===== config.mk =====
export PLATFORM = asap7
export DESIGN_NAME = rv_mc_ctrl_flat
export DESIGN_NICKNAME = d
export VERILOG_FILES = /design/src/rtl/rv_mc_ctrl_if.sv /design/src/rtl/rv_mc_ctrl.sv /design/src/flat_wrapper.sv
export SDC_FILE = /design/constraint.sdc
export NUM_CORES = 1
export LEC_CHECK = 0
export ABC_AREA = 1
export BUFFER_PORTS_ARGS = -buffer_cell BUFx4_ASAP7_75t_R
export CORE_ASPECT_RATIO = 0.7
export CORE_MARGIN = 1
export CORE_UTILIZATION = 54
export CORNER = TC
export CTS_BUF_LIST = BUFx8_ASAP7_75t_R BUFx16f_ASAP7_75t_R
export DETAILED_ROUTE_END_ITERATION = 10
export GPL_ROUTABILITY_DRIVEN = 0
export GPL_TIMING_DRIVEN = 0
export PLACE_DENSITY = 0.94
export SYNTH_ARGS = -nofsm -noshare
export SYNTH_HDL_FRONTEND = slang
export SYNTH_SLANG_ARGS = --single-unit
export TNS_END_PERCENT = 30

===== constraint.sdc =====
# times in ps, capacitances in fF
create_clock -name clk -period 810 [get_ports clk]
set_input_delay 121.5 -clock clk [delete_from_list [all_inputs] [get_ports clk]]
set_output_delay 121.5 -clock clk [all_outputs]
set_load 2 [all_outputs]

===== src/rtl/rv_mc_ctrl_if.sv =====
// rtl/rv_mc_ctrl_if.sv - IR/datapath/RAM signal bundle for the multicycle controller.
// master = controller side, slave = datapath and RAM side.
interface rv_mc_ctrl_if #(
  parameter int RA_W = 5
);
  logic [31:0]     instr;
  logic            mem_ack;
  logic            mem_req;
  logic            mem_we;
  logic            pc_bus_en;
  logic            alu_bus_en;
  logic            imm_bus_en;
  logic            rf_bus_en;
  logic            rd_bus_en;
  logic            pc_en;
  logic            pc_inc;
  logic            a_en;
  logic            b_en;
  logic            ir_en;
  logic            rf_wen;
  logic            rf_ren;
  logic [RA_W-1:0] rf_addr;
  logic [3:0]      alu_func;

  modport master (
    input  instr, mem_ack,
    output mem_req, mem_we, pc_bus_en, alu_bus_en, imm_bus_en, rf_bus_en, rd_bus_en,
           pc_en, pc_inc, a_en, b_en, ir_en, rf_wen, rf_ren, rf_addr, alu_func
  );

  modport slave (
    output instr, mem_ack,
    input  mem_req, mem_we, pc_bus_en, alu_bus_en, imm_bus_en, rf_bus_en, rd_bus_en,
           pc_en, pc_inc, a_en, b_en, ir_en, rf_wen, rf_ren, rf_addr, alu_func
  );
endinterface


===== src/rtl/rv_mc_ctrl.sv =====
// rtl/rv_mc_ctrl.sv - RV32 multicycle control unit with req/ack memory handshake.
// Define RV_MC_CTRL_TIMEOUT_EN to add the memory wait counter and timeout trap.
module rv_mc_ctrl #(
  parameter int RA_W        = 5,
  parameter int MEM_TIMEOUT = 15
) (
  input  logic         clk,
  input  logic         rst,
  rv_mc_ctrl_if.master bus,
  output logic         trap,
  output logic [4:0]   state_dbg
);

  typedef enum logic [4:0] {
    S_INIT = 5'd0, S_F0, S_F1, S_F2, S_DEC,
    S_A1, S_A2, S_I1, S_I2,
    S_L1, S_L2, S_L3, S_S1, S_S2, S_S3,
    S_J1, S_J2, S_J3, S_TRAP
  } state_t;

  state_t state_q, state_d;

  logic [6:0]      opcode;
  logic [2:0]      funct3;
  logic [6:0]      funct7;
  logic [4:0]      rd_idx, rs1_idx, rs2_idx;
  logic [RA_W-1:0] rd_a, rs1_a, rs2_a;
  logic            rd_nz;

  assign opcode  = bus.instr[6:0];
  assign rd_idx  = bus.instr[11:7];
  assign funct3  = bus.instr[14:12];
  assign rs1_idx = bus.instr[19:15];
  assign rs2_idx = bus.instr[24:20];
  assign funct7  = bus.instr[31:25];
  assign rd_a    = bus.instr[7 +: RA_W];
  assign rs1_a   = bus.instr[15 +: RA_W];
  assign rs2_a   = bus.instr[20 +: RA_W];
  assign rd_nz   = (rd_idx != 5'd0);

  // An index fits when no bit above RA_W is set; always true for RA_W = 5.
  function automatic logic fits(input logic [4:0] idx);
    return (idx >> RA_W) == 5'd0;
  endfunction

  state_t dispatch;
  logic   illegal;

  always_comb begin
    dispatch = S_TRAP;
    illegal  = 1'b1;
    case (opcode)
      7'b0110011: begin
        dispatch = S_A1;
        illegal  = !((funct7 == 7'b0000000) ||
                     (funct7 == 7'b0100000 && (funct3 == 3'b000 || funct3 == 3'b101))) ||
                   !fits(rd_idx) || !fits(rs1_idx) || !fits(rs2_idx);
      end
      7'b0010011: begin
        dispatch = S_I1;
        illegal  = !fits(rd_idx) || !fits(rs1_idx);
      end
      7'b0000011: begin
        dispatch = S_L1;
        illegal  = (funct3 != 3'b010) || !fits(rd_idx) || !fits(rs1_idx);
      end
      7'b0100011: begin
        dispatch = S_S1;
        illegal  = (funct3 != 3'b010) || !fits(rs1_idx) || !fits(rs2_idx);
      end
      7'b1100111: begin
        dispatch = S_J1;
        illegal  = (funct3 != 3'b000) || !fits(rd_idx) || !fits(rs1_idx);
      end
      default: begin
        dispatch = S_TRAP;
        illegal  = 1'b1;
      end
    endcase
  end

  logic timeout;

`ifdef RV_MC_CTRL_TIMEOUT_EN
  localparam int CW = $clog2(MEM_TIMEOUT + 1);

  logic [CW-1:0] wcnt_q, wcnt_d;
  logic          in_wait;

  assign in_wait = (state_q == S_F1) || (state_q == S_L3) || (state_q == S_S3);

  // Held at zero outside wait states, so each wait state starts from zero.
  always_comb begin
    wcnt_d  = '0;
    timeout = 1'b0;
    if (in_wait && !bus.mem_ack) begin
      wcnt_d  = wcnt_q + 1'b1;
      timeout = (wcnt_q == CW'(MEM_TIMEOUT - 1));
    end
  end

  always_ff @(posedge clk) begin
    if (rst) wcnt_q <= '0;
    else     wcnt_q <= wcnt_d;
  end
`else
  assign timeout = 1'b0;
`endif

  always_ff @(posedge clk) begin
    if (rst) state_q <= S_INIT;
    else     state_q <= state_d;
  end

  always_comb begin
    state_d        = state_q;
    bus.mem_req    = 1'b0;
    bus.mem_we     = 1'b0;
    bus.pc_bus_en  = 1'b0;
    bus.alu_bus_en = 1'b0;
    bus.imm_bus_en = 1'b0;
    bus.rf_bus_en  = 1'b0;
    bus.rd_bus_en  = 1'b0;
    bus.pc_en      = 1'b0;
    bus.pc_inc     = 1'b0;
    bus.a_en       = 1'b0;
    bus.b_en       = 1'b0;
    bus.ir_en      = 1'b0;
    bus.rf_wen     = 1'b0;
    bus.rf_ren     = 1'b0;
    bus.rf_addr    = '0;
    bus.alu_func   = 4'b0000;
    trap           = 1'b0;
    unique case (state_q)
      S_INIT: state_d = S_F0;
      S_F0: begin
        bus.pc_bus_en = 1'b1;
        bus.mem_req   = 1'b1;
        state_d       = S_F1;
      end
      S_F1: begin
        bus.mem_req = 1'b1;
        if (bus.mem_ack) begin
          bus.rd_bus_en = 1'b1;
          bus.ir_en     = 1'b1;
          state_d       = S_F2;
        end else if (timeout) begin
          state_d = S_TRAP;
        end
      end
      S_F2: begin
        bus.pc_inc = 1'b1;
        state_d    = S_DEC;
      end
      S_DEC: begin
        bus.rf_addr   = rs1_a;
        bus.rf_ren    = 1'b1;
        bus.rf_bus_en = 1'b1;
        bus.a_en      = 1'b1;
        state_d       = illegal ? S_TRAP : dispatch;
      end
      S_A1: begin
        bus.rf_addr   = rs2_a;
        bus.rf_bus_en = 1'b1;
        bus.b_en      = 1'b1;
        state_d       = S_A2;
      end
      S_A2: begin
        bus.alu_bus_en = 1'b1;
        bus.alu_func   = {bus.instr[30], funct3};
        bus.rf_addr    = rd_a;
        bus.rf_wen     = rd_nz;
        state_d        = S_F0;
      end
      S_I1, S_L1, S_S1, S_J2: begin
        bus.imm_bus_en = 1'b1;
        bus.b_en       = 1'b1;
        unique case (state_q)
          S_I1:    state_d = S_I2;
          S_L1:    state_d = S_L2;
          S_S1:    state_d = S_S2;
          default: state_d = S_J3;
        endcase
      end
      S_I2: begin
        // Only the shift-right immediate carries an alt bit; elsewhere bit 30 is immediate data.
        bus.alu_bus_en = 1'b1;
        bus.alu_func   = {(funct3 == 3'b101) & bus.instr[30], funct3};
        bus.rf_addr    = rd_a;
        bus.rf_wen     = rd_nz;
        state_d        = S_F0;
      end
      S_L2: begin
        bus.alu_bus_en = 1'b1;
        bus.mem_req    = 1'b1;
        state_d        = S_L3;
      end
      S_L3: begin
        bus.mem_req = 1'b1;
        if (bus.mem_ack) begin
          bus.rd_bus_en = 1'b1;
          bus.rf_addr   = rd_a;
          bus.rf_wen    = rd_nz;
          state_d       = S_F0;
        end else if (timeout) begin
          state_d = S_TRAP;
        end
      end
      S_S2: begin
        bus.alu_bus_en = 1'b1;
        bus.mem_req    = 1'b1;
        bus.mem_we     = 1'b1;
        state_d        = S_S3;
      end
      S_S3: begin
        bus.rf_addr   = rs2_a;
        bus.rf_bus_en = 1'b1;
        bus.mem_req   = 1'b1;
        bus.mem_we    = 1'b1;
        if (bus.mem_ack)  state_d = S_F0;
        else if (timeout) state_d = S_TRAP;
      end
      S_J1: begin
        bus.pc_bus_en = 1'b1;
        bus.rf_addr   = rd_a;
        bus.rf_wen    = rd_nz;
        state_d       = S_J2;
      end
      S_J3: begin
        bus.alu_bus_en = 1'b1;
        bus.pc_en      = 1'b1;
        state_d        = S_F0;
      end
      S_TRAP:  trap = 1'b1;
      default: state_d = S_TRAP;
    endcase
  end

  assign state_dbg = state_q;

endmodule

===== src/flat_wrapper.sv =====
// flat-port wrapper written by rule: the top's interface ports become plain ports
module rv_mc_ctrl_flat 
#(
  parameter int RA_W        = 5,
  parameter int MEM_TIMEOUT = 15
)
  (clk, rst, trap, state_dbg, bus_instr, bus_mem_ack, bus_mem_req, bus_mem_we, bus_pc_bus_en, bus_alu_bus_en, bus_imm_bus_en, bus_rf_bus_en, bus_rd_bus_en, bus_pc_en, bus_pc_inc, bus_a_en, bus_b_en, bus_ir_en, bus_rf_wen, bus_rf_ren, bus_rf_addr, bus_alu_func);
  rv_mc_ctrl_if #(.RA_W(RA_W)) bus_i ();
  input  logic clk;
  input  logic rst;
  output logic trap;
  output logic [4:0] state_dbg;
  input wire logic [$bits(bus_i.instr)-1:0] bus_instr;
  input wire logic [$bits(bus_i.mem_ack)-1:0] bus_mem_ack;
  output wire logic [$bits(bus_i.mem_req)-1:0] bus_mem_req;
  output wire logic [$bits(bus_i.mem_we)-1:0] bus_mem_we;
  output wire logic [$bits(bus_i.pc_bus_en)-1:0] bus_pc_bus_en;
  output wire logic [$bits(bus_i.alu_bus_en)-1:0] bus_alu_bus_en;
  output wire logic [$bits(bus_i.imm_bus_en)-1:0] bus_imm_bus_en;
  output wire logic [$bits(bus_i.rf_bus_en)-1:0] bus_rf_bus_en;
  output wire logic [$bits(bus_i.rd_bus_en)-1:0] bus_rd_bus_en;
  output wire logic [$bits(bus_i.pc_en)-1:0] bus_pc_en;
  output wire logic [$bits(bus_i.pc_inc)-1:0] bus_pc_inc;
  output wire logic [$bits(bus_i.a_en)-1:0] bus_a_en;
  output wire logic [$bits(bus_i.b_en)-1:0] bus_b_en;
  output wire logic [$bits(bus_i.ir_en)-1:0] bus_ir_en;
  output wire logic [$bits(bus_i.rf_wen)-1:0] bus_rf_wen;
  output wire logic [$bits(bus_i.rf_ren)-1:0] bus_rf_ren;
  output wire logic [$bits(bus_i.rf_addr)-1:0] bus_rf_addr;
  output wire logic [$bits(bus_i.alu_func)-1:0] bus_alu_func;
  assign bus_i.instr = bus_instr;
  assign bus_i.mem_ack = bus_mem_ack;
  assign bus_mem_req = bus_i.mem_req;
  assign bus_mem_we = bus_i.mem_we;
  assign bus_pc_bus_en = bus_i.pc_bus_en;
  assign bus_alu_bus_en = bus_i.alu_bus_en;
  assign bus_imm_bus_en = bus_i.imm_bus_en;
  assign bus_rf_bus_en = bus_i.rf_bus_en;
  assign bus_rd_bus_en = bus_i.rd_bus_en;
  assign bus_pc_en = bus_i.pc_en;
  assign bus_pc_inc = bus_i.pc_inc;
  assign bus_a_en = bus_i.a_en;
  assign bus_b_en = bus_i.b_en;
  assign bus_ir_en = bus_i.ir_en;
  assign bus_rf_wen = bus_i.rf_wen;
  assign bus_rf_ren = bus_i.rf_ren;
  assign bus_rf_addr = bus_i.rf_addr;
  assign bus_alu_func = bus_i.alu_func;
  rv_mc_ctrl #(.RA_W(RA_W), .MEM_TIMEOUT(MEM_TIMEOUT)) u_core (.clk(clk), .rst(rst), .bus(bus_i), .trap(trap), .state_dbg(state_dbg));
endmodule

==> reports/qor.yml, run 1 <==
timing:
  maxSlewViolCount: 0
  fmax_mhz: 2140
  worst_pin_slew_ps: 83.8
  finalCritPeriodShare_pct: 57.8
  final_hold_viol_count: 0
  hold_ws_ps: 94.6
  slew_headroom_pct: 73.8
  skew_ps: 0.497
  finalSetupTns_ps: 0
  fin_crit_ps: 468
  setup_viol: 0
  rsz0062_at_grt: "no"
routing:
  wl_per_cell_um: 1.57
  drt_wl_total_um: 441
  dr_total_vias: 1723
  drc: 0
  drt-initial-drc-count: 29
  vias_per_cell: 6.13
  detail_route.first_pass.iterations: 2
  antenna_left: 0
finish:
  largest_reg_flops: 5
  fill_cells: 196
  antenna_cells: 0
  area_growth_pct: 41.4
  final_nets: 281
  final-instance-count-excl-fill: 281
  drive_gt1_share_pct: 41.6
worst_setup_path:
  cp.required_ps: 689
  reg2reg_depth: 7
  crit_path_end_kind: "output pin"
  crit_type: "flop to output pin"
  arrival_ps: 347
  cp-endpoint: "bus_rf_addr[4]"
  cp-start-kind: "flop"
  reg2reg_slack_ps: 523
  cp-startpoint: "u_core.state_dbg[1]$_SDFFE_PP0P_"
  reg2reg_to: "u_core.state_dbg[1]$_SDFFE_PP0P_"
  r2r-start: "u_core.state_dbg[1]$_SDFFE_PP0P_"
  path_max_fanout: 7
power:
  clock_power_share_pct: 12.1
  combPwrFrac_pct: 75.6
  p_per_area_mw_per_mm2: 4790
  total_switching_power_w: 0.0000632
  vdd_drop_max_mv: 1.91
  leakage_nw: 30.8
  switching_share_pct: 48.0
  p_int_w: 0.0000685
  power_frac_seq_pct: 12.3
flow_run:
  drv_cap: 0
place:
  dp_hpwl_um: 393
  dp_cells: 277
  place.port_buffers: 63
yosys:
  synth.area.top_cells: "NOR2x1 (15%), NAND3x1 (9.9%), NAND2x1 (8.6%)"
  syn-instance-count: 178
  ys_seq_area_share_pct: 7.50
  syn-num-nets: 213
  ys_types: 29
  synth.top_cell.area_share_pct: 15.3
  synth-seq-cells: 5
  async_flop_share_pct: 0
  synth_flop_cell: "DFFHQNx1"
  synth_top_area_cell: "NOR2x1"
  synth_area_um2: 19.4
  syn_avg_cell_area_um2: 0.109
  yosys_warnings: 1
clock_tree:
  cts.clk_slew.worst_paths_ps: 9
  cts_made_buffers: 3
  cts.sinks: 5
  clockBufferDepth: 2
  cts_tree: "done"
  cts_resized: 0
  cts_root_buf: "BUFx8"
  cts_setup_buffers: 0
  htree_levels: 1
  cts_hold_buf: 0
  clkLatencyLatePin_ps: 41
grt:
  grt_overflow: 0
  track_usage_pct: 8.70
  grt_pass1_vias: 1745
  grt_max_degree: 12
  grt_pass1_wl_um: 741
floorplan:
  die_x_um: 9.17
  rows: 18
  start_util_pct: 56.1
  die_h_um: 7.02
  pin_count: 64
  die-area_um2: 64.4
  fp.coreArea_um2: 34.6
worst_hold_path:
  hold_class: "flop to flop"
  hold_depth: 3
run_status:
  status: "finished clean"
==> layer usage <==
metal	global-route usage [%]	wire, um	vias to the layer above
M1	-	-	709
M2	20.0	174	867
M3	16.9	196	119
M4	2.87	52	28
M5	2.38	18	0
M6	0	0	0
M7	0	0	-
==> cells by family after synthesis <==
kind of cell,share of synthesized area (%)
AO/OA/AOI/OAI,25.3
buffers and inverters,14.9
flip-flops,7.50
AND/OR/NAND/NOR,52.3
==> Yosys cell counts (4+ instances only) <==
cell,n
NOR2x2,5
NAND2x2,4
NAND2x1,19
AND3x1,8
AOI22x1,5
AND2x2,5
NOR2x1,34
OAI21x1,13
INVx1,23
DFFHQNx1,5
NAND3x1,12
AO21x1,6
AOI21x1,11
==> how the worst min path moves through the flow <==
stage / end / from / slack, ps
floorplan: u_core.state_dbg[0]$_SDFFE_PP0P_ / u_core.state_dbg[0]$_SDFFE_PP0P_ / 92
CTS: u_core.state_dbg[0]$_SDFFE_PP0P_ / u_core.state_dbg[0]$_SDFFE_PP0P_ / 95
detailed placement: u_core.state_dbg[0]$_SDFFE_PP0P_ / u_core.state_dbg[0]$_SDFFE_PP0P_ / 95
global placement: u_core.state_dbg[0]$_SDFFE_PP0P_ / u_core.state_dbg[0]$_SDFFE_PP0P_ / 92
global route: u_core.state_dbg[0]$_SDFFE_PP0P_ / u_core.state_dbg[0]$_SDFFE_PP0P_ / 99
finish: u_core.state_dbg[0]$_SDFFE_PP0P_ / u_core.state_dbg[0]$_SDFFE_PP0P_ / 95
==> worst max-delay path: stages, from the launching register on <==
cell,delay (ps)
DFFHQNx1,80
NAND2x1,61
NOR2x1,40
NOR2x2,26
OA211x2,34
BUFx6f,21
OAI21x1,10
BUFx4,28
==> cell usage in the layout, fill, tap and decap left out, drive strengths merged <==
master  Yosys  routed
OA22        2       2
BUF         6      72
OR3         2       2
OR2         1       1
AND3        8       8
DFFHQN      5       5
AND2        5       5
OA211       2       2
INV        31      32
OA21        1       1
AO21        6       6
OAI21      13      13
NAND3      13      13
NAND2      23      23
NOR2       39      39
NOR3        3       3
AOI21      11      11
AO31        1       1
AOI22       5       5
AND5        1       1
==> power groups by stage <==
stage | Combinational (W) | Sequential [W] | Clock, W
floorplan | 0.0000718 | 0.0000161 | 0
global placement | 0.0000987 | 0.0000163 | 0
detailed placement | 0.0000994 | 0.0000163 | 0
CTS | 0.0000998 | 0.0000162 | 0.0000161
global route | 0.000103 | 0.0000163 | 0.0000166
finish | 0.0000996 | 0.0000161 | 0.0000160
==> final cells by class <==
cell class / count / area (um2) / share of cell area, %
buffer: 6 / 1.15 / 4.19
multi-input combinational: 136 / 15.1 / 54.9
sequential: 5 / 1.46 / 5.31
timing repair buffer: 63 / 6.43 / 23.4
inverter: 31 / 1.75 / 6.37
clock inverter: 1 / 0.0437 / 0.159
tap: 36 / 1.05 / 3.82
clock buffer: 3 / 0.525 / 1.91
==> through the flow <==
step / util (%) / cell area (um2) / worst slack, ps / power (W)
2_1_floorplan: - / 19.4 / 431 / 0.0000879
3_3_place_gp: 77.7 / 26.9 / 393 / 0.000115
3_5_place_dp: 77.7 / 26.9 / 389 / 0.000116
4_1_cts: 79.3 / 27.5 / 345 / 0.000132
5_1_grt: 79.3 / 27.5 / 334 / 0.000136
6_report: 79.3 / 27.5 / 342 / 0.000132
No activity file was read; power rests on OpenSTA's default activity.
==> inputs of run 2 (changes only) <==
--- a/config.mk
+++ b/config.mk
@@ -9,13 +9,13 @@
 export BUFFER_PORTS_ARGS = -buffer_cell BUFx4_ASAP7_75t_R
 export CORE_ASPECT_RATIO = 0.7
 export CORE_MARGIN = 1
-export CORE_UTILIZATION = 54
+export CORE_UTILIZATION = 45
 export CORNER = TC
 export CTS_BUF_LIST = BUFx8_ASAP7_75t_R BUFx16f_ASAP7_75t_R
 export DETAILED_ROUTE_END_ITERATION = 10
 export GPL_ROUTABILITY_DRIVEN = 0
 export GPL_TIMING_DRIVEN = 0
-export PLACE_DENSITY = 0.94
+export PLACE_DENSITY = 0.85
 export SYNTH_ARGS = -nofsm -noshare
 export SYNTH_HDL_FRONTEND = slang
 export SYNTH_SLANG_ARGS = --single-unit
==> constraint.sdc (replaced) <==
# times in ps, capacitances in fF
create_clock -name clk -period 380 [get_ports clk]
set_input_delay 57 -clock clk [delete_from_list [all_inputs] [get_ports clk]]
set_output_delay 57 -clock clk [all_outputs]
set_load 2 [all_outputs]
==> run 2 against run 1 <==
- clock skew is 0.14 ps higher
- highest routed layer unchanged
- via count down 0.12%
- non-clock buffer count increased by 1
- critical path type unchanged
- largest power group unchanged
- critical endpoint is now bus_rf_addr[3]
- flip-flop and latch count did not move
==> reports/qor.yml, run 2 (synthesis gave the netlist of run 1 again) <==
run_status:
  status: "finished clean"
finish:
  fill_cells: 238  # +21%
  final_area_um2: 27.8  # +1.3%
  final_cell_mix: "BUFx4 (63), NOR2x1 (33), INVx1 (24), NAND2x1 (18), OAI21x1 (13)"
  antenna_cells: 0  # unchanged
  area_growth_pct: 43.2
  final_nets: 282  # +0.36%
  final_common_cell: "BUFx4"
  largest_reg_flops: 5  # unchanged
  drive_gt1_share_pct: 43.5  # +1.9 points
power:
  combPwrFrac_pct: 75.4  # -0.2 points
  vdd_drop_max_mv: 4.25  # +120%
  leakage_nw: 31.1  # +1.0%
  p_per_area_mw_per_mm2: 10300  # +110%
  p_int_w: 0.000149  # +120%
  switching_share_pct: 47.8  # -0.15 points
  clock_power_share_pct: 12.0  # about the same
  total_switching_power_w: 0.000137  # +120%
  power_frac_seq_pct: 12.6  # +0.3 points
routing:
  wl_per_cell_um: 1.49  # -4.9%
  wl_m2_um: 183  # +5.2%
  vias_per_cell: 6.02  # -1.9%
  drt_wl_total_um: 427  # -3.2%
  antenna_left: 0  # unchanged
  route.m3.wl_um: 177  # -9.7%
  drc: 0  # unchanged
  drt-initial-drc-count: 22  # -24%
  dr_total_vias: 1721  # -0.12%
  detail_route.first_pass.iterations: 3  # +1
  m4WireLength_um: 48  # -7.7%
timing:
  finalCritPeriodShare_pct: 97.4
  worst_pin_slew_ps: 68.3  # -15.5 ps
  fmax_mhz: 2700
  rsz0062_at_grt: "no"
  maxSlewViolCount: 0  # unchanged
  finalSetupTns_ps: 0  # unchanged
  skew_ps: 0.641  # +0.144 ps
  slew_headroom_pct: 78.6  # +4.8 points
  fin_crit_ps: 370
  setup_viol: 0  # unchanged
  final_hold_viol_count: 0  # unchanged
clock_tree:
  cts.sinks: 5  # unchanged
  cts_tree: "done"
  cts_root_buf: "BUFx8"
  cts_made_buffers: 3  # unchanged
  htree_levels: 1  # unchanged
  clkLatencyLatePin_ps: 41  # about the same
  cts.clk_slew.worst_paths_ps: 9  # about the same
  clockBufferDepth: 2  # unchanged
floorplan:
  fp.coreArea_um2: 42.0  # +21%
  die_x_um: 9.85  # +7.5%
  die_h_um: 7.50  # +6.8%
  die-area_um2: 73.9  # +15%
  rows: 20  # +2
  start_util_pct: 46.3  # -9.8 points
  pin_count: 64  # unchanged
grt:
  grt_util_m4_pct: 2.63  # -0.23 points
  busiest_layer: "M2"
  grt_pass1_vias: 1651  # -5.4%
  grt_use_m2_pct: 18.5  # -1.6 points
  grt_util_m3_pct: 13.0  # -3.9 points
  grt_overflow: 0  # unchanged
  grt_max_degree: 12  # unchanged
  grt_pass1_wl_um: 725  # -2.2%
  track_usage_pct: 7.38  # -1.3 points
worst_setup_path:
  reg2reg_to: "u_core.state_dbg[2]$_SDFFE_PP0P_"
  r2r-start: "u_core.state_dbg[0]$_SDFFE_PP0P_"
  cp.required_ps: 323  # -365 ps
  crit_path_end_kind: "output pin"
  arrival_ps: 313  # -33 ps
  reg2reg_slack_ps: 110  # -413 ps
  crit_type: "flop to output pin"
  cp-start-kind: "flop"
  path_max_fanout: 10  # +3
  reg2reg_depth: 8  # +1
worst_hold_path:
  worstHoldEndpoint: "u_core.state_dbg[1]$_SDFFE_PP0P_"
  hold_depth: 2  # -1
  min_from: "rst"
  hold_class: "primary input to flop"
place:
  dp_hpwl_um: 381  # -3.1%
  postPlaceCellArea_um2: 27.0  # +0.43%
  place.port_buffers: 63  # unchanged
flow_run:
  drv_cap: 0  # unchanged
run 2: power by group through the flow:
stage                     Clock [W]  Sequential, W  Combinational (W)
after global placement            0      0.0000346           0.000211
after global routing      0.0000357      0.0000364           0.000226
after floorplan                   0      0.0000343           0.000153
after CTS                 0.0000347      0.0000356           0.000216
final                     0.0000343      0.0000360           0.000216
after detailed placement          0      0.0000348           0.000212
run 2: how the worst max path moves through the flow:
stage / cells after the start / to / slack (ps) / from
after floorplan: 6 / bus_rf_addr[0] / 65 / u_core.state_dbg[1]$_SDFFE_PP0P_
after global placement: 7 / bus_rf_addr[3] / 27 / u_core.state_dbg[1]$_SDFFE_PP0P_
after detailed placement: 7 / bus_rf_addr[3] / 27 / u_core.state_dbg[1]$_SDFFE_PP0P_
after CTS: 8 / bus_rf_addr[3] / -0.0009 / u_core.state_dbg[1]$_SDFFE_PP0P_
after global routing: 9 / bus_rf_addr[2] / 2 / u_core.state_dbg[3]$_SDFFE_PP0P_
final: 9 / bus_rf_addr[3] / 10 / u_core.state_dbg[3]$_SDFFE_PP0P_
run 2: repair_timing:
| action | CTS | global route |
|---|---|---|
| setup buffers | 1 | 0 |
| pin swaps | 0 | 0 |
| hold endpoints to repair | 0 | 0 |
| gates resized for setup | 2 | 2 |
| hold buffers | 0 | 0 |
| setup endpoints to repair | 6 | 6 |
run 2: layout make-up:
cell class	count	area, um2	share of cell area (%)
inverter	31	1.75	6.29
tap	40	1.17	4.19
clock buffer	3	0.525	1.89
timing repair buffer	64	6.52	23.4
buffer	6	1.15	4.14
multi-input combinational	136	15.2	54.6
clock inverter	1	0.0437	0.157
sequential	5	1.49	5.34
run 2: through the flow:
stage / utilization [%] / total power (W) / setup slack, ps / instances / hold slack (ps)
floorplan: - / 0.000187 / 65.4 / 178 / 51.7
finish: 66.3 / 0.000286 / 9.85 / 286 / 34.5
global route: 66.3 / 0.000298 / 2.13 / 286 / 35.5
detailed placement: 64.4 / 0.000247 / 26.9 / 281 / 78.9
global placement: 64.4 / 0.000246 / 27.0 / 281 / 78.9
CTS: 66.1 / 0.000286 / -0.000916 / 286 / 34.5
run 2: worst max-delay path, stage by stage, from the launching register on:
cell      delay (ps)
DFFHQNx1          58
BUFx12f           27
INVx4              9
NAND3x1           18
NOR2x1            27
NOR2x2            25
OA211x2           43
BUFx6f            22
OAI21x1           12
BUFx4             26
run 2: layer usage:
| metal | up-vias | share of wire (%) |
|---|---|---|
| M7 | - | 0 |
| M6 | 0 | 0 |
| M5 | 0 | 4.2 |
| M4 | 29 | 11 |
| M3 | 112 | 41 |
| M2 | 869 | 43 |
| M1 | 711 | - |
==> inputs of run 3 (changes only) <==
--- a/config.mk
+++ b/config.mk
@@ -9,13 +9,13 @@
 export BUFFER_PORTS_ARGS = -buffer_cell BUFx4_ASAP7_75t_R
 export CORE_ASPECT_RATIO = 0.7
 export CORE_MARGIN = 1
-export CORE_UTILIZATION = 45
+export CORE_UTILIZATION = 35
 export CORNER = TC
 export CTS_BUF_LIST = BUFx8_ASAP7_75t_R BUFx16f_ASAP7_75t_R
 export DETAILED_ROUTE_END_ITERATION = 10
 export GPL_ROUTABILITY_DRIVEN = 0
 export GPL_TIMING_DRIVEN = 0
-export PLACE_DENSITY = 0.85
+export PLACE_DENSITY = 0.68
 export SYNTH_ARGS = -nofsm -noshare
 export SYNTH_HDL_FRONTEND = slang
 export SYNTH_SLANG_ARGS = --single-unit
==> constraint.sdc (replaced) <==
# times in ps, capacitances in fF
create_clock -name clk -period 350 [get_ports clk]
set_input_delay 52.5 -clock clk [delete_from_list [all_inputs] [get_ports clk]]
set_output_delay 52.5 -clock clk [all_outputs]
set_load 2 [all_outputs]
==> run 3 against run 2 <==
- final cell count up 5.6%
- clock power is 8.5% higher
- sequential power is 6.7% higher
- register-to-register slack got worse by 56 ps
- combinational power is 18% higher
- die area up 22%
- utilization fell by 10 points
- non-clock buffer count increased by 12
- worst hold slack got worse by 4.0 ps
- global-route usage is 1.0 points lower
- flip-flop and latch count is the same
- critical endpoint unchanged
- highest routed layer unchanged
==> reports/qor.yml, run 3 (synthesis gave the netlist of run 1 again) <==
run_status:
  status: "finished clean"
floorplan:
  die-area_um2: 89.8  # +22%
  die_x_um: 10.9  # +11%
  start_util_pct: 36.9  # -9.3 points
  pin_count: 64  # unchanged
  fp.coreArea_um2: 52.6  # +25%
  die_h_um: 8.23  # +9.8%
  rows: 22  # +10%
clock_tree:
  cts_made_buffers: 3  # unchanged
  clockBufferDepth: 2  # unchanged
  cts_root_buf: "BUFx8"
  cts.sinks: 5  # unchanged
  htree_levels: 1  # unchanged
  clkLatencyLatePin_ps: 41  # about the same
  cts.clk_slew.worst_paths_ps: 9  # about the same
  cts_hold_buf: 0  # unchanged
  cts_tree: "done"
place:
  dp_hpwl_um: 387  # +1.7%
  postPlaceCellArea_um2: 27.1  # +0.43%
  place.port_buffers: 63  # unchanged
finish:
  final_common_cell: "BUFx4"
  final_area_um2: 29.4  # +5.6%
  drive_gt1_share_pct: 48.1  # +4.6 points
  largest_reg_flops: 5  # unchanged
  antenna_cells: 0  # unchanged
  area_growth_pct: 51.2
  final_nets: 294  # +4.3%
  final_cell_mix: "BUFx4 (63), NOR2x1 (31), INVx1 (22), NAND2x1 (18), OAI21x1 (13)"
routing:
  vias_per_cell: 5.71  # -5.1%
  detail_route.first_pass.iterations: 5  # +2
  drt_wl_total_um: 457  # +7.0%
  wl_per_cell_um: 1.51  # +1.4%
  drc: 0  # unchanged
  antenna_left: 0  # unchanged
  drt-initial-drc-count: 12  # -45%
  dr_total_vias: 1724  # +0.17%
worst_setup_path:
  crit_path_end_kind: "output pin"
  path_delay_family: "buffers and inverters"
  cp-start-kind: "flop"
  arrival_ps: 292  # -21 ps
  worstPathCellList: "INVx5, NAND3x2, NOR2x1, INVx2, OA211x2, BUFx6f, OAI21x1, BUFx4"
  cp.required_ps: 298  # -26 ps
  crit_type: "flop to output pin"
  slowest_delay_ps: 77  # +20 ps
  path_buf_inv: 4  # unchanged
  path_max_fanout: 6  # -4
  slowest_stage: "DFFHQNx2"
power:
  p_per_area_mw_per_mm2: 11300  # +9.6%
  leakage_nw: 33.7  # +8.3%
  vdd_drop_max_mv: 5.33  # +25%
timing:
  maxSlewViolCount: 0  # unchanged
  skew_ps: 0.592  # -0.0483 ps
  fmax_mhz: 2910
  finalCritPeriodShare_pct: 98.3
  finalSetupTns_ps: 0  # unchanged
  final_hold_viol_count: 0  # unchanged
  worst_pin_slew_ps: 72.0  # +3.67 ps
  slew_headroom_pct: 77.5  # -1.1 points
  fin_crit_ps: 344
  setup_viol: 0  # unchanged
grt:
  track_usage_pct: 6.35  # -1.0 points
  grt_pass1_wl_um: 754  # +4.0%
  grt_overflow: 0  # unchanged
  grt_pass1_vias: 1664  # +0.79%
  grt_max_degree: 12  # unchanged
worst_hold_path:
  hold_class: "primary input to flop"
flow_run:
  drv_cap: 0  # unchanged
==> run 3: cell count changes in the layout (fill, tap and decap cells not counted), sizes merged <==
cell / change
BUF: +12
==> run 3: path summary, 6_finish.rpt <==
| check | startpoint | to | slack, ps | depth (start not counted) |
|---|---|---|---|---|
| worst max-delay path | u_core.state_dbg[0]$_SDFFE_PP0P_ | bus_rf_addr[3] | 6 | 8 |
| worst min-delay path | rst | u_core.state_dbg[1]$_SDFFE_PP0P_ | 31 | 2 |
| worst max register to register | u_core.state_dbg[1]$_SDFFE_PP0P_ | u_core.state_dbg[1]$_SDFFE_PP0P_ | 54 | 10 |
| worst min register to register | u_core.state_dbg[0]$_SDFFE_PP0P_ | u_core.state_dbg[0]$_SDFFE_PP0P_ | 89 | 3 |
==> run 3: repair_timing <==
| item | 4_1_cts | 5_1_grt |
|---|---|---|
| setup buffers | 11 | 2 |
| gates resized for setup | 4 | 8 |
| pin swaps | 6 | 3 |
| setup endpoints to repair | 9 | 7 |
| endpoints found under the hold margin | 0 | 0 |
==> run 3: through the flow <==
step	setup WS (ps)	cells	utilization [%]	total power, W	hold WS [ps]
global placement	0.174	285	51.6	0.000268	74.6
floorplan	39.9	178	-	0.000203	47.2
finish	5.82	302	55.8	0.000331	30.6
detailed placement	0.605	285	51.6	0.000268	75.1
global route	-0.849	302	55.8	0.000344	31.6
CTS	0.221	300	54.9	0.000327	31.0
==> run 3: layout make-up <==
class / instances / area, um2
Sequential cell: 5 / 1.49
Multi-Input combinational cell: 136 / 15.5
Inverter: 31 / 1.79
Fill cell: 307 / 23.2
Clock inverter: 1 / 0.0437
Timing Repair Buffer: 76 / 7.63
Tap cell: 44 / 1.28
Clock buffer: 3 / 0.525
Buffer: 6 / 1.12
==> run 3: worst register-to-register path, stage delays in order (launching register included) <==
cell      delay, ps
DFFHQNx2         78
INVx6            19
NAND2x2          18
BUFx3            26
BUFx3            19
NOR2x1           17
AO21x1           25
OAI21x1          29
NAND3x1          25
NOR2x1           16
AOI21x1          13
==> run 3: routing by layer <==
layer / wire length [um] / track usage, % / vias to the layer above
M5: 17 / 1.29 / 0
M4: 46 / 2.07 / 26
M2: 208 / 16.6 / 854
M6: 0 / 0 / 0
M7: 0 / 0 / -
M3: 184 / 10.9 / 110
M1: - / - / 734
==> run 3: power breakdown <==
part	switching (W)	internal, W	leakage, nW
Clock	0.00000790	0.0000293	0.742
Combinational	0.000136	0.000119	31.7
Sequential	0.0000106	0.0000279	1.22
